**src/rtl/uart_rx_cfg.sv**
```systemverilog
`default_nettype none
// ============================================================================
// Module   : uart_rx_cfg
// Desc     : Oversampling UART receiver with runtime parity/stop configuration,
//            3-sample majority vote, error flags and a valid/ready output.
// Revision : 1.0
// ============================================================================
module uart_rx_cfg #(
   parameter int DBITS  = 8,
   parameter int SAMPLE = 16,
   parameter int CW     = 5
) (
   input  logic             clk,
   input  logic             rst,
   input  logic             tick,
   input  logic             rx,
   input  logic [1:0]       cfg_parity,
   input  logic             cfg_stop2,
   output logic [DBITS-1:0] dout,
   output logic             rx_valid,
   input  logic             rx_ready,
   output logic             parity_err,
   output logic             frame_err,
   output logic             break_det,
   output logic             overrun,
   output logic             busy
);

   localparam int              c_BW       = (DBITS > 1) ? $clog2(DBITS) : 1;
   localparam logic [CW-1:0]   c_VOTE_A   = CW'(SAMPLE/2 - 1);
   localparam logic [CW-1:0]   c_VOTE_B   = CW'(SAMPLE/2);
   localparam logic [CW-1:0]   c_VOTE_D   = CW'(SAMPLE/2 + 1);
   localparam logic [CW-1:0]   c_CNT_LAST = CW'(SAMPLE - 1);
   localparam logic [CW-1:0]   c_CNT_ONE  = CW'(1);
   localparam logic [c_BW-1:0] c_BIT_LAST = c_BW'(DBITS - 1);
   localparam logic [c_BW-1:0] c_BIT_ONE  = c_BW'(1);

   typedef enum logic [2:0] {
      S_IDLE   = 3'd0,
      S_START  = 3'd1,
      S_DATA   = 3'd2,
      S_PARITY = 3'd3,
      S_STOP   = 3'd4
   } state_t;

   state_t            r_state, w_state_nxt;
   logic              r_rx_meta, r_rx_s;
   logic [CW-1:0]     r_cnt;
   logic [c_BW-1:0]   r_bitn;
   logic [DBITS-1:0]  r_shift;
   logic              r_smp_a, r_smp_b;
   logic              r_par_en, r_par_odd, r_stop2, r_stop_n;
   logic              r_perr_f, r_stop1_low, r_pbit;
   logic [DBITS-1:0]  r_dout;
   logic              r_valid, r_perr, r_ferr, r_brk, r_ovr;

   logic w_vote, w_at_vote, w_wrap;
   logic w_start, w_shift, w_par_chk, w_stop_chk, w_commit;
   logic w_first_low, w_ferr, w_brk;

   assign w_vote    = (r_smp_a & r_smp_b) | (r_smp_a & r_rx_s) | (r_smp_b & r_rx_s);
   assign w_at_vote = tick && (r_cnt == c_VOTE_D);
   assign w_wrap    = tick && (r_cnt == c_CNT_LAST);

   // With two stop bits the first one's level was latched a bit period earlier.
   assign w_first_low = r_stop_n ? r_stop1_low : ~w_vote;
   assign w_ferr      = w_first_low | ~w_vote;
   assign w_brk       = (r_shift == '0) && (!r_par_en || !r_pbit) && w_first_low;

   always_ff @(posedge clk) begin
      if (rst) begin
         r_rx_meta <= 1'b1;
         r_rx_s    <= 1'b1;
      end else begin
         r_rx_meta <= rx;
         r_rx_s    <= r_rx_meta;
      end
   end

   always_ff @(posedge clk) begin
      if (rst) r_state <= S_IDLE;
      else     r_state <= w_state_nxt;
   end

   always_comb begin
      w_state_nxt = r_state;
      w_start     = 1'b0;
      w_shift     = 1'b0;
      w_par_chk   = 1'b0;
      w_stop_chk  = 1'b0;
      w_commit    = 1'b0;
      case (r_state)
         S_IDLE: begin
            if (tick && !r_rx_s) begin
               w_state_nxt = S_START;
               w_start     = 1'b1;
            end
         end
         S_START: begin
            if (w_at_vote && w_vote) w_state_nxt = S_IDLE;
            else if (w_wrap)         w_state_nxt = S_DATA;
         end
         S_DATA: begin
            w_shift = w_at_vote;
            if (w_wrap && (r_bitn == c_BIT_LAST))
               w_state_nxt = r_par_en ? S_PARITY : S_STOP;
         end
         S_PARITY: begin
            w_par_chk = w_at_vote;
            if (w_wrap) w_state_nxt = S_STOP;
         end
         S_STOP: begin
            if (w_at_vote) begin
               w_stop_chk = 1'b1;
               if (!r_stop2 || r_stop_n) begin
                  w_commit    = 1'b1;
                  w_state_nxt = S_IDLE;
               end
            end
         end
         default: w_state_nxt = S_IDLE;
      endcase
   end

   always_ff @(posedge clk) begin
      if (rst) begin
         r_cnt       <= '0;
         r_bitn      <= '0;
         r_shift     <= '0;
         r_smp_a     <= 1'b1;
         r_smp_b     <= 1'b1;
         r_par_en    <= 1'b0;
         r_par_odd   <= 1'b0;
         r_stop2     <= 1'b0;
         r_stop_n    <= 1'b0;
         r_perr_f    <= 1'b0;
         r_stop1_low <= 1'b0;
         r_pbit      <= 1'b0;
      end else begin
         if (w_state_nxt != r_state)
            r_cnt <= '0;
         else if (tick && (r_state != S_IDLE))
            r_cnt <= (r_cnt == c_CNT_LAST) ? '0 : r_cnt + c_CNT_ONE;
         if (tick && (r_cnt == c_VOTE_A)) r_smp_a <= r_rx_s;
         if (tick && (r_cnt == c_VOTE_B)) r_smp_b <= r_rx_s;
         if (w_start) begin
            r_par_en    <= (cfg_parity == 2'd1) || (cfg_parity == 2'd2);
            r_par_odd   <= (cfg_parity == 2'd2);
            r_stop2     <= cfg_stop2;
            r_stop_n    <= 1'b0;
            r_bitn      <= '0;
            r_perr_f    <= 1'b0;
            r_stop1_low <= 1'b0;
            r_pbit      <= 1'b0;
         end
         if (w_shift) r_shift <= {w_vote, r_shift[DBITS-1:1]};
         if ((r_state == S_DATA) && w_wrap) r_bitn <= r_bitn + c_BIT_ONE;
         if (w_par_chk) begin
            r_pbit   <= w_vote;
            r_perr_f <= w_vote != ((^r_shift) ^ r_par_odd);
         end
         if (w_stop_chk && !r_stop_n) r_stop1_low <= ~w_vote;
         if ((r_state == S_STOP) && w_wrap) r_stop_n <= 1'b1;
      end
   end

   // Commit and accept in the same cycle keeps rx_valid high with fresh data.
   always_ff @(posedge clk) begin
      if (rst) begin
         r_dout  <= '0;
         r_valid <= 1'b0;
         r_perr  <= 1'b0;
         r_ferr  <= 1'b0;
         r_brk   <= 1'b0;
         r_ovr   <= 1'b0;
      end else if (w_commit) begin
         r_dout  <= r_shift;
         r_perr  <= r_par_en & r_perr_f;
         r_ferr  <= w_ferr;
         r_brk   <= w_brk;
         r_ovr   <= r_valid && !rx_ready;
         r_valid <= 1'b1;
      end else if (r_valid && rx_ready) begin
         r_valid <= 1'b0;
      end
   end

   assign dout       = r_dout;
   assign rx_valid   = r_valid;
   assign parity_err = r_perr;
   assign frame_err  = r_ferr;
   assign break_det  = r_brk;
   assign overrun    = r_ovr;
   assign busy       = (r_state != S_IDLE);

endmodule
`default_nettype wire

```
**config.mk**
```make
export PLATFORM = ihp-sg13g2
export DESIGN_NAME = uart_rx_cfg
export DESIGN_NICKNAME = d
export VERILOG_FILES = /design/src/rtl/uart_rx_cfg.sv
export SDC_FILE = /design/constraint.sdc
export NUM_CORES = 1
export LEC_CHECK = 0
export ABC_AREA = 1
export CAP_MARGIN = 20
export CORE_MARGIN = 25
export CORE_UTILIZATION = 41
export CTS_CLUSTER_SIZE = 8
export DETAILED_ROUTE_END_ITERATION = 6
export DONT_BUFFER_PORTS = 1
export GPL_TIMING_DRIVEN = 1
export PLACE_DENSITY_LB_ADDON = 0.08
export SLEW_MARGIN = 20
export SYNTH_ARGS = -nofsm -noshare
export SYNTH_HDL_FRONTEND = slang
export SYNTH_SLANG_ARGS = --single-unit
```
**constraint.sdc**
```tcl
create_clock -name clk -period 2.2 [get_ports clk]
set_clock_uncertainty 0.1 [all_clocks]
set_input_delay 0.55 -clock clk [delete_from_list [all_inputs] [get_ports clk]]
set_output_delay 0.55 -clock clk [all_outputs]
set_load 0.03 [all_outputs]
```
==> results of run 1 <==
-- metal layers --
layer   vias up  part of all wire  routed length, um
Metal3       11              0.50               3192
Metal2      716              0.49               3153
Metal5        -                 0                  0
Metal4        0            0.0066                 42
Metal1      912                 -                  -
-- synthesized netlist by cell type --
cell      count  area, sq um
a21oi_1      33        299.4
nor3_1       10        90.72
nor2_2        2        21.77
and3_1        1        12.70
inv_4         1        10.89
a22oi_1       1        10.85
nor2b_2       1        12.70
buf_8         2        47.17
nand3_1      12        108.9
nor3_2        2        32.66
nand2_2       5        54.43
nor2_1       14        101.6
nand2b_1      3        27.22
and2_1        1        9.072
tiehi         1        7.258
o21ai_1      29        263.1
xor2_1        1        14.52
nor4_1        2        21.77
a221oi_1      1        14.52
inv_2         3        21.77
nor2b_1       3        27.22
buf_1         4        29.03
buf_2         1        9.072
nand2_1      21        152.4
dfrbpq_1     43         2107
nand4_1       3        32.66
xnor2_1      12        174.2
or4_2         1        16.33
inv_1        29        157.9
-- logic make-up (layout without fill, tap and decap cells) --
family | after synthesis | after routing | share of synthesized area
compound gates | 64 | 64 | 0.1512
xor+xnor | 13 | 13 | 0.04853
buf+inv | 40 | 58 | 0.07093
flops | 43 | 43 | 0.5418
other cells | 1 | 43 | 0.001867
simple gates | 81 | 81 | 0.1857
-- worst min path at each step --
| stage | start | endpoint | slack (ns) |
|---|---|---|---|
| 5_1_grt | r_rx_meta | r_rx_s | 0.19 |
| 6_report | r_rx_meta | r_rx_s | 0.18 |
| 3_3_place_gp | r_rx_meta | r_rx_s | 0.17 |
| 3_5_place_dp | r_rx_meta | r_rx_s | 0.17 |
| 4_1_cts | r_rx_meta | r_rx_s | 0.18 |
| 2_1_floorplan | r_rx_meta | r_rx_s | 0.15 |
-- final cells by class --
cell class / instances / area [sq um] / share of cell area
tie: 43 / 312.1 / 0.07182
sequential: 43 / 2107 / 0.4848
timing repair buffer: 11 / 79.83 / 0.01837
inverter: 33 / 190.5 / 0.04384
multi-input combinational: 158 / 1499 / 0.3449
clock buffer: 9 / 130.6 / 0.03006
clock inverter: 5 / 27.22 / 0.006263
-- flip-flops by register name, summed over array words and instances (netlist names), 3 cells and up --
register  flops
dout          8
r_state       3
r_cnt         5
r_bitn        3
r_shift       8
-- worst reg2reg max path: stages (launching register included) --
cell and delay, ns:
dfrbpq_1 0.21, nand3_1 0.16, nor3_2 0.21, o21ai_1 0.12, nor2b_2 0.17, buf_1 0.20, o21ai_1 0.09, a21oi_1 0.07
-- power groups by stage --
| stage | sequential (mW) | clock, mW | combinational, mW |
|---|---|---|---|
| 3_5_place_dp | 1.07 | 0 | 0.0320 |
| 6_report | 1.05 | 0.336 | 0.0327 |
| 2_1_floorplan | 1.07 | 0 | 0.0264 |
| 4_1_cts | 1.05 | 0.350 | 0.0323 |
| 3_3_place_gp | 1.07 | 0 | 0.0316 |
| 5_1_grt | 1.05 | 0.391 | 0.0380 |
-- through the flow --
stage | total power, mW | cell area [sq um] | cells | hold WS [ns]
floorplan | 1.092 | 4193 | 284 | 0.1526
global placement | 1.098 | 4188 | 288 | 0.1676
detailed placement | 1.098 | 4188 | 288 | 0.1674
CTS | 1.434 | 4345 | 302 | 0.1792
global route | 1.479 | 4345 | 302 | 0.1907
finish | 1.422 | 4345 | 302 | 0.1764
==> results_dict.tcl, run 1 <==
set metrics [dict create \
    status "complete, no violations" \
    pre_cts_ws_ns 0.4134 \
    rsz0062_at_grt "no" \
    syn_area_sq_um 3888 \
    startpoint_type "primary input" \
    grt.metal4_usage 0 \
    grt_busiest_layer "Metal2" \
    reg2regPathDepth 7 \
    setup.worst_path.end "dout[7]" \
    fin_crit_sh 0.7028 \
    cts-hold-fix-buffers 0 \
    cp_cell_sequence "nand3_1 -> nor3_2 -> o21ai_1 -> nor2b_2 -> buf_1 -> o21ai_1 -> a21oi_1" \
    first_global_vias 1726 \
    antenna_found_initial 0 \
    postCtsResizedCells 0 \
    synth_warnings 1 \
    root_buffer "buf_4" \
    grt_max_degree 13 \
    cts_buffers 9 \
    setup_viol 0 \
    cp.buffers_inverters 1 \
    layout_common_cells "dfrbpq_1, tiehi, inv_1" \
    drv_fanout 0 \
    cp.depth 7 \
    finalMaxSlewViolations 0 \
    insertion_delay_ns 0.23 \
    p_sw_frac 0.1446 \
    timing.fmax_ghz 0.6467 \
    cpPeakStageDelay_ns 0.21 \
    grtUsageTotal 0.04374 \
    clockBufferDepth 2 \
    hold_class "reg2reg" \
    ir_drop_mv 2.619 \
    synth.yosys.seq_area_share 0.5418 \
    routed-via-count 1639 \
    gp_congestion 0.5000 \
    cp.required_ns 2.20 \
    clock_power_share 0.237 \
    die_h_um 147.4 \
    grt-ovfl-total 0 \
    fin_setup_tns_ns 0 \
    viasPerCell 5.427 \
    maxCapViolations 0 \
    coreArea_sq_um 9117 \
    combPwrFrac 0.023 \
    crit_path_end_kind "register" \
    maxSlewHeadroom 0.8780 \
    cp_top_family "simple AND/OR/NAND/NOR gates" \
    die_area_sq_um 21720 \
    syn2layout_area_growth_pct 11.76 \
    die-width_um 147.4 \
    grt_pass1_wl_um 10660 \
    num_rows 25 \
    critPathMostFrequentCell "o21ai_1" \
    cts.sinks 43 \
    io_buffers 0 \
    switchingPower_mw 0.2056 \
    cts_max_level 3 \
    n_tap_cell 0 \
    cts.clk_slew.worst_paths_ns 0.04 \
    pwr_density_cell_nw_per_um2 327.2 \
    postCtsSetupRepairBufs 0 \
    nFillCells 545 \
    seqPwrFrac 0.740 \
    worstSetupPathType "in2reg" \
    diodes 0 \
    worstMarginPinSlew_ns 0.3059 \
    layout_setup_ws_ns 0.6538 \
    fin_nets 307 \
    r2r-start "r_cnt[3]" \
    avgSynthCellArea_sq_um 16.07 \
    period_minus_slack_ns 1.546 \
    start_util 0.4265 \
    worst_r2r_endpoint "dout[7]" \
    critPathLaunch "tick" \
    p_int_mw 1.216 \
    post-route-util 0.4766 \
    dr.pass1.iters 4 \
    grt_use_metal2 0.09972 \
    ys_types 29 \
    critPathMaxFanout 8 \
    drc_errors 0 \
    ios 22 \
    layout-drive-gt1-share 0.07947 \
    hold_violations 0 \
    hold_depth 1 \
    post_drt_wl_per_cell_um 21.16 \
    rrSetupSlack_ns 0.74 \
    ant_nets 0 \
    drt-total-wl_um 6389 \
    p_leak_nw 310.2 \
    drt_iter0_drc 74 \
    cts_tree "done" \
    dp_hpwl_um 4978 \
    grt_use_metal3 0.07744 \
    crit_arrival_ns 1.55 \
    critPathSlowestCell "nor3_2" \
    synth_cells 242 \
    ys_ff_latch 43 \
]
(Power assumes the default switching activity.)
==> inputs of run 2 (changes only) <==
Clock period 2.2 ns to 1.6 ns, I/O delays scaled along.
==> results_dict.tcl, run 2 (synthesis gave the netlist of run 1 again) <==
set metrics [dict create \
    root_buffer "buf_4" \
    rsz0062_at_grt "no" \
    layout-drive-gt1-share 0.08940 \
    routed-via-count 1576 \
    syn2layout_area_growth_pct 12.65 \
    postCtsSetupRepairBufs 0 \
    drt_iter0_drc 77 \
    critPathSlowestCell "dfrbpq_1" \
    n_tap_cell 0 \
    dp_hpwl_um 4704 \
    cp_cell_sequence "nor3_1 -> inv_1" \
    clock_power_share 0.237 \
    total_power_mw 1.954 \
    layout_common_cells "dfrbpq_1, tiehi, inv_1" \
    gp_congestion 0.4962 \
    die_h_um 147.4 \
    cts_buffers 9 \
    cp.buffers_inverters 1 \
    reg2regPathDepth 10 \
    postPlaceCellArea_sq_um 4222 \
    cts.sinks 43 \
    cts_max_level 3 \
    drc_errors 0 \
    fin_crit_sh 0.8571 \
    grt_use_metal3 0.07484 \
    drt-total-wl_um 6113 \
    post_drt_wl_per_cell_um 20.24 \
    grt-ovfl-total 0 \
    cts_tree "done" \
    period_minus_slack_ns 1.371 \
    maxCapViolations 0 \
    num_rows 25 \
    grt_use_metal2 0.09654 \
    first_global_vias 1656 \
    switchingPower_mw 0.2823 \
    hold_class "in2reg" \
    cp.required_ns 1.10 \
    ant_nets 0 \
    grt_pass1_wl_um 9986 \
    coreArea_sq_um 9117 \
    postCtsResizedCells 0 \
    ir_drop_mv 2.877 \
    worstMarginPinSlew_ns 0.2796 \
    nFillCells 553 \
    critPathMaxFanout 6 \
    antenna_found_initial 0 \
    hold_depth 1 \
    cpPeakStageDelay_ns 0.23 \
    hold_violations 0 \
    maxSlewHeadroom 0.8885 \
    cts.clk_slew.worst_paths_ns 0.05 \
    drv_fanout 0 \
    p_int_mw 1.672 \
    worstSetupPathType "reg2out" \
    pwr_density_cell_nw_per_um2 446.1 \
    combPwrFrac 0.022 \
    finalMaxSlewViolations 0 \
    cp.depth 2 \
    diodes 0 \
    die-width_um 147.4 \
    die_area_sq_um 21720 \
    status "complete, no violations" \
    design_area_sq_um 4380 \
    start_util 0.4265 \
    viasPerCell 5.219 \
    crit_path_end_kind "output pin" \
    cp_top_family "flip-flops" \
    p_sw_frac 0.1444 \
    grt.metal4_usage 0 \
    rrSetupSlack_ns 0.26 \
    fin_nets 307 \
    p_leak_nw 307.3 \
    clockBufferDepth 2 \
    setup_viol 0 \
    grt_busiest_layer "Metal2" \
    insertion_delay_ns 0.23 \
    timing.fmax_ghz 0.7292 \
    fin_setup_tns_ns 0 \
    cts-hold-fix-buffers 0 \
    grt_max_degree 13 \
    crit_arrival_ns 0.87 \
    startpoint_type "register" \
    dr.pass1.iters 4 \
    ios 22 \
    hold-worst-slack_ns 0.1195 \
    grtUsageTotal 0.04231 \
    io_buffers 0 \
    seqPwrFrac 0.741 \
]
==> run 2: cell count changes in the layout (fill, tap and decap cells not counted) <==
cell / delta
buf_2: +1
buf_8: +2
buf_1: -3
==> run 2: final cells by class <==
type	instances	area [sq um]	share of cell area
clock buffers	9	130.6	0.02983
clock inverters	5	27.22	0.006214
inverters	33	190.5	0.04350
multi-input cells	158	1499	0.3422
flip-flops and latches	43	2107	0.4809
tie cells	43	312.1	0.07125
repair buffers	11	114.3	0.02610
==> run 2: per-layer routing <==
metal   part of all wire  vias up  routed length (um)
Metal4            0.0057        0                  35
Metal5                 0        -                   0
Metal3              0.49        6                3025
Metal2              0.50      660                3052
Metal1                 -      910                   -
==> run 2: path summary, 6_finish.rpt <==
| path | startpoint | endpoint |
|---|---|---|
| setup / recovery | r_state[2] | busy |
| hold / removal | rst | r_perr_f |
| setup reg to reg | r_cnt[4] | r_cnt[0] |
| hold reg to reg | r_rx_meta | r_rx_s |
==> run 2: power by group through the flow <==
stage	combinational [mW]	clock (mW)	sequential (mW)
2_1_floorplan	0.0363	0	1.47
3_3_place_gp	0.0426	0	1.47
3_5_place_dp	0.0425	0	1.47
4_1_cts	0.0427	0.489	1.45
5_1_grt	0.0508	0.533	1.44
6_report	0.0435	0.463	1.45
==> run 2: stage by stage <==
step           setup WS, ns  utilization  cells
6_report             0.2286       0.4804    302
5_1_grt             0.05610       0.4804    302
4_1_cts              0.1739       0.4804    302
3_5_place_dp        0.05215       0.4631    288
3_3_place_gp        0.07354       0.4631    288
2_1_floorplan        0.2152            -    284
==> inputs of run 3 (changes only) <==
--- a/config.mk
+++ b/config.mk
@@ -8,5 +8,4 @@
 export ABC_AREA = 1
 export CAP_MARGIN = 20
-export CORE_MARGIN = 25
 export CORE_UTILIZATION = 41
 export CTS_CLUSTER_SIZE = 8
@@ -15,5 +14,4 @@
 export GPL_TIMING_DRIVEN = 1
 export PLACE_DENSITY_LB_ADDON = 0.08
-export SLEW_MARGIN = 20
 export SYNTH_ARGS = -nofsm -noshare
 export SYNTH_HDL_FRONTEND = slang
==> constraint.sdc (replaced) <==
create_clock -name clk -period 1.6 [get_ports clk]
set_clock_uncertainty 0.1 [all_clocks]
set_input_delay 0.4 -clock clk [delete_from_list [all_inputs] [get_ports clk]]
set_output_delay 0.4 -clock clk [all_outputs]
set_load 0.005 [all_outputs]
==> results_dict.tcl, run 3 (synthesis gave the netlist of run 1 again) <==
set metrics [dict create \
    ant_nets 0 \
    dr.pass1.iters 4 \
    p_leak_nw 305.7 \
    layout_setup_ws_ns 0.2325 \
    cp.required_ns 1.59 \
    maxSlewHeadroom 0.8611 \
    cpPeakStageDelay_ns 0.21 \
    grt_busiest_layer "Metal2" \
    timing.fmax_ghz 0.7313 \
    cp_cell_sequence "inv_4 -> nand3_1 -> nor3_2 -> buf_1 -> nand2_2 -> nand3_1 -> nand2_1 -> nor2_1 -> nand2_2 -> nor3_1" \
    dp_hpwl_um 4567 \
    grt_max_degree 13 \
    nFillCells 569 \
    critPathMaxFanout 5 \
    hold_violations 0 \
    cts.sinks 43 \
    n_tap_cell 0 \
    pwr_density_cell_nw_per_um2 443.6 \
    startpoint_type "register" \
    root_buffer "buf_4" \
    grt_use_metal3 0.09297 \
    drt-total-wl_um 5872 \
    worstMarginPinSlew_ns 0.3483 \
    drc_errors 0 \
    hold-worst-slack_ns 0.1271 \
    crit_path_end_kind "register" \
    fin_cells 305 \
    start_util 0.4244 \
    clockBufferDepth 2 \
    fin_setup_tns_ns 0 \
    postCtsResizedCells 0 \
    critPathSlowestCell "dfrbpq_1" \
    num_rows 25 \
    status "complete, no violations" \
    insertion_delay_ns 0.23 \
    coreArea_sq_um 9163 \
    drt_iter0_drc 61 \
    first_global_vias 1751 \
    maxCapViolations 0 \
    io_buffers 0 \
    finalMaxSlewViolations 0 \
    cts.clk_slew.worst_paths_ns 0.05 \
    period_minus_slack_ns 1.368 \
    routed-via-count 1639 \
    die_h_um 132.4 \
    postCtsSetupRepairBufs 0 \
    drv_fanout 0 \
    hold_class "in2reg" \
    worstSetupPathType "reg2reg" \
    crit_arrival_ns 1.36 \
    multi_input_area_sq_um 1499 \
    die_area_sq_um 17530 \
    fin_crit_sh 0.8547 \
    dr_wl_metal4_um 32 \
    gp_congestion 0.4603 \
    ios 22 \
    die-width_um 132.4 \
    wl_metal3_um 2973 \
    post_drt_wl_per_cell_um 19.25 \
    cts_max_level 3 \
    rsz0062_at_grt "no" \
    grt-ovfl-total 0 \
    grt_use_metal2 0.1074 \
    ir_drop_mv 4.044 \
    grtUsageTotal 0.04981 \
    drt-metal2-wl_um 2866 \
    register_area_sq_um 2107 \
    viasPerCell 5.374 \
    layout_common_cells "dfrbpq_1, tiehi, inv_1" \
    grt_pass1_wl_um 9734 \
    pre_cts_ws_ns 0.06141 \
    cts_tree "done" \
    grt.metal4_usage 0 \
    diodes 0 \
    fin_nets 310 \
    layout-drive-gt1-share 0.08525 \
    setup_viol 0 \
    antenna_found_initial 0 \
    cts-hold-fix-buffers 0 \
    cts_buffers 9 \
    placed_cells 291 \
    syn2layout_area_growth_pct 12.79 \
]
run 3: final timing paths:
kind / start / endpoint / slack (ns) / cells past startpoint
min: rst / r_stop_n / 0.13 / 1
max: r_cnt[4] / r_cnt[0] / 0.23 / 10
max reg2reg: r_cnt[4] / r_cnt[0] / 0.23 / 10
min reg2reg: r_rx_meta / r_rx_s / 0.18 / 1
run 3: final cells by class:
cell class,count,share of cell area
Clock inverter,5,0.006206
Sequential cell,43,0.4803
Inverter,33,0.04344
Multi-Input combinational cell,158,0.3417
Tie cell,43,0.07116
Clock buffer,9,0.02979
Timing Repair Buffer,14,0.02731
run 3: layer usage:
layer / vias to the layer above / part of all wire
Metal4: 0 / 0.0054
Metal3: 7 / 0.51
Metal1: 918 / -
Metal5: - / 0
Metal2: 714 / 0.49
run 3: worst max-delay path: cells and delay by family (launching register included):
kind	cells	cell delay, ns
flops	1	0.21
buf+inv	2	0.18
simple gates	8	0.74
run 3: through the flow:
stage / instance area (sq um) / util / power, mW
after CTS: 4385 / 0.4786 / 1.968
after floorplan: 4193 / - / 1.501
final: 4385 / 0.4786 / 1.945
after global routing: 4385 / 0.4786 / 2.015
after detailed placement: 4228 / 0.4614 / 1.508
after global placement: 4228 / 0.4614 / 1.509
run 3: report_power, final:
group / switching (mW) / total (mW) / internal, mW
Combinational: 0.0321 / 0.0433 / 0.0112
Sequential: 0.00268 / 1.45 / 1.44
Clock: 0.238 / 0.454 / 0.216
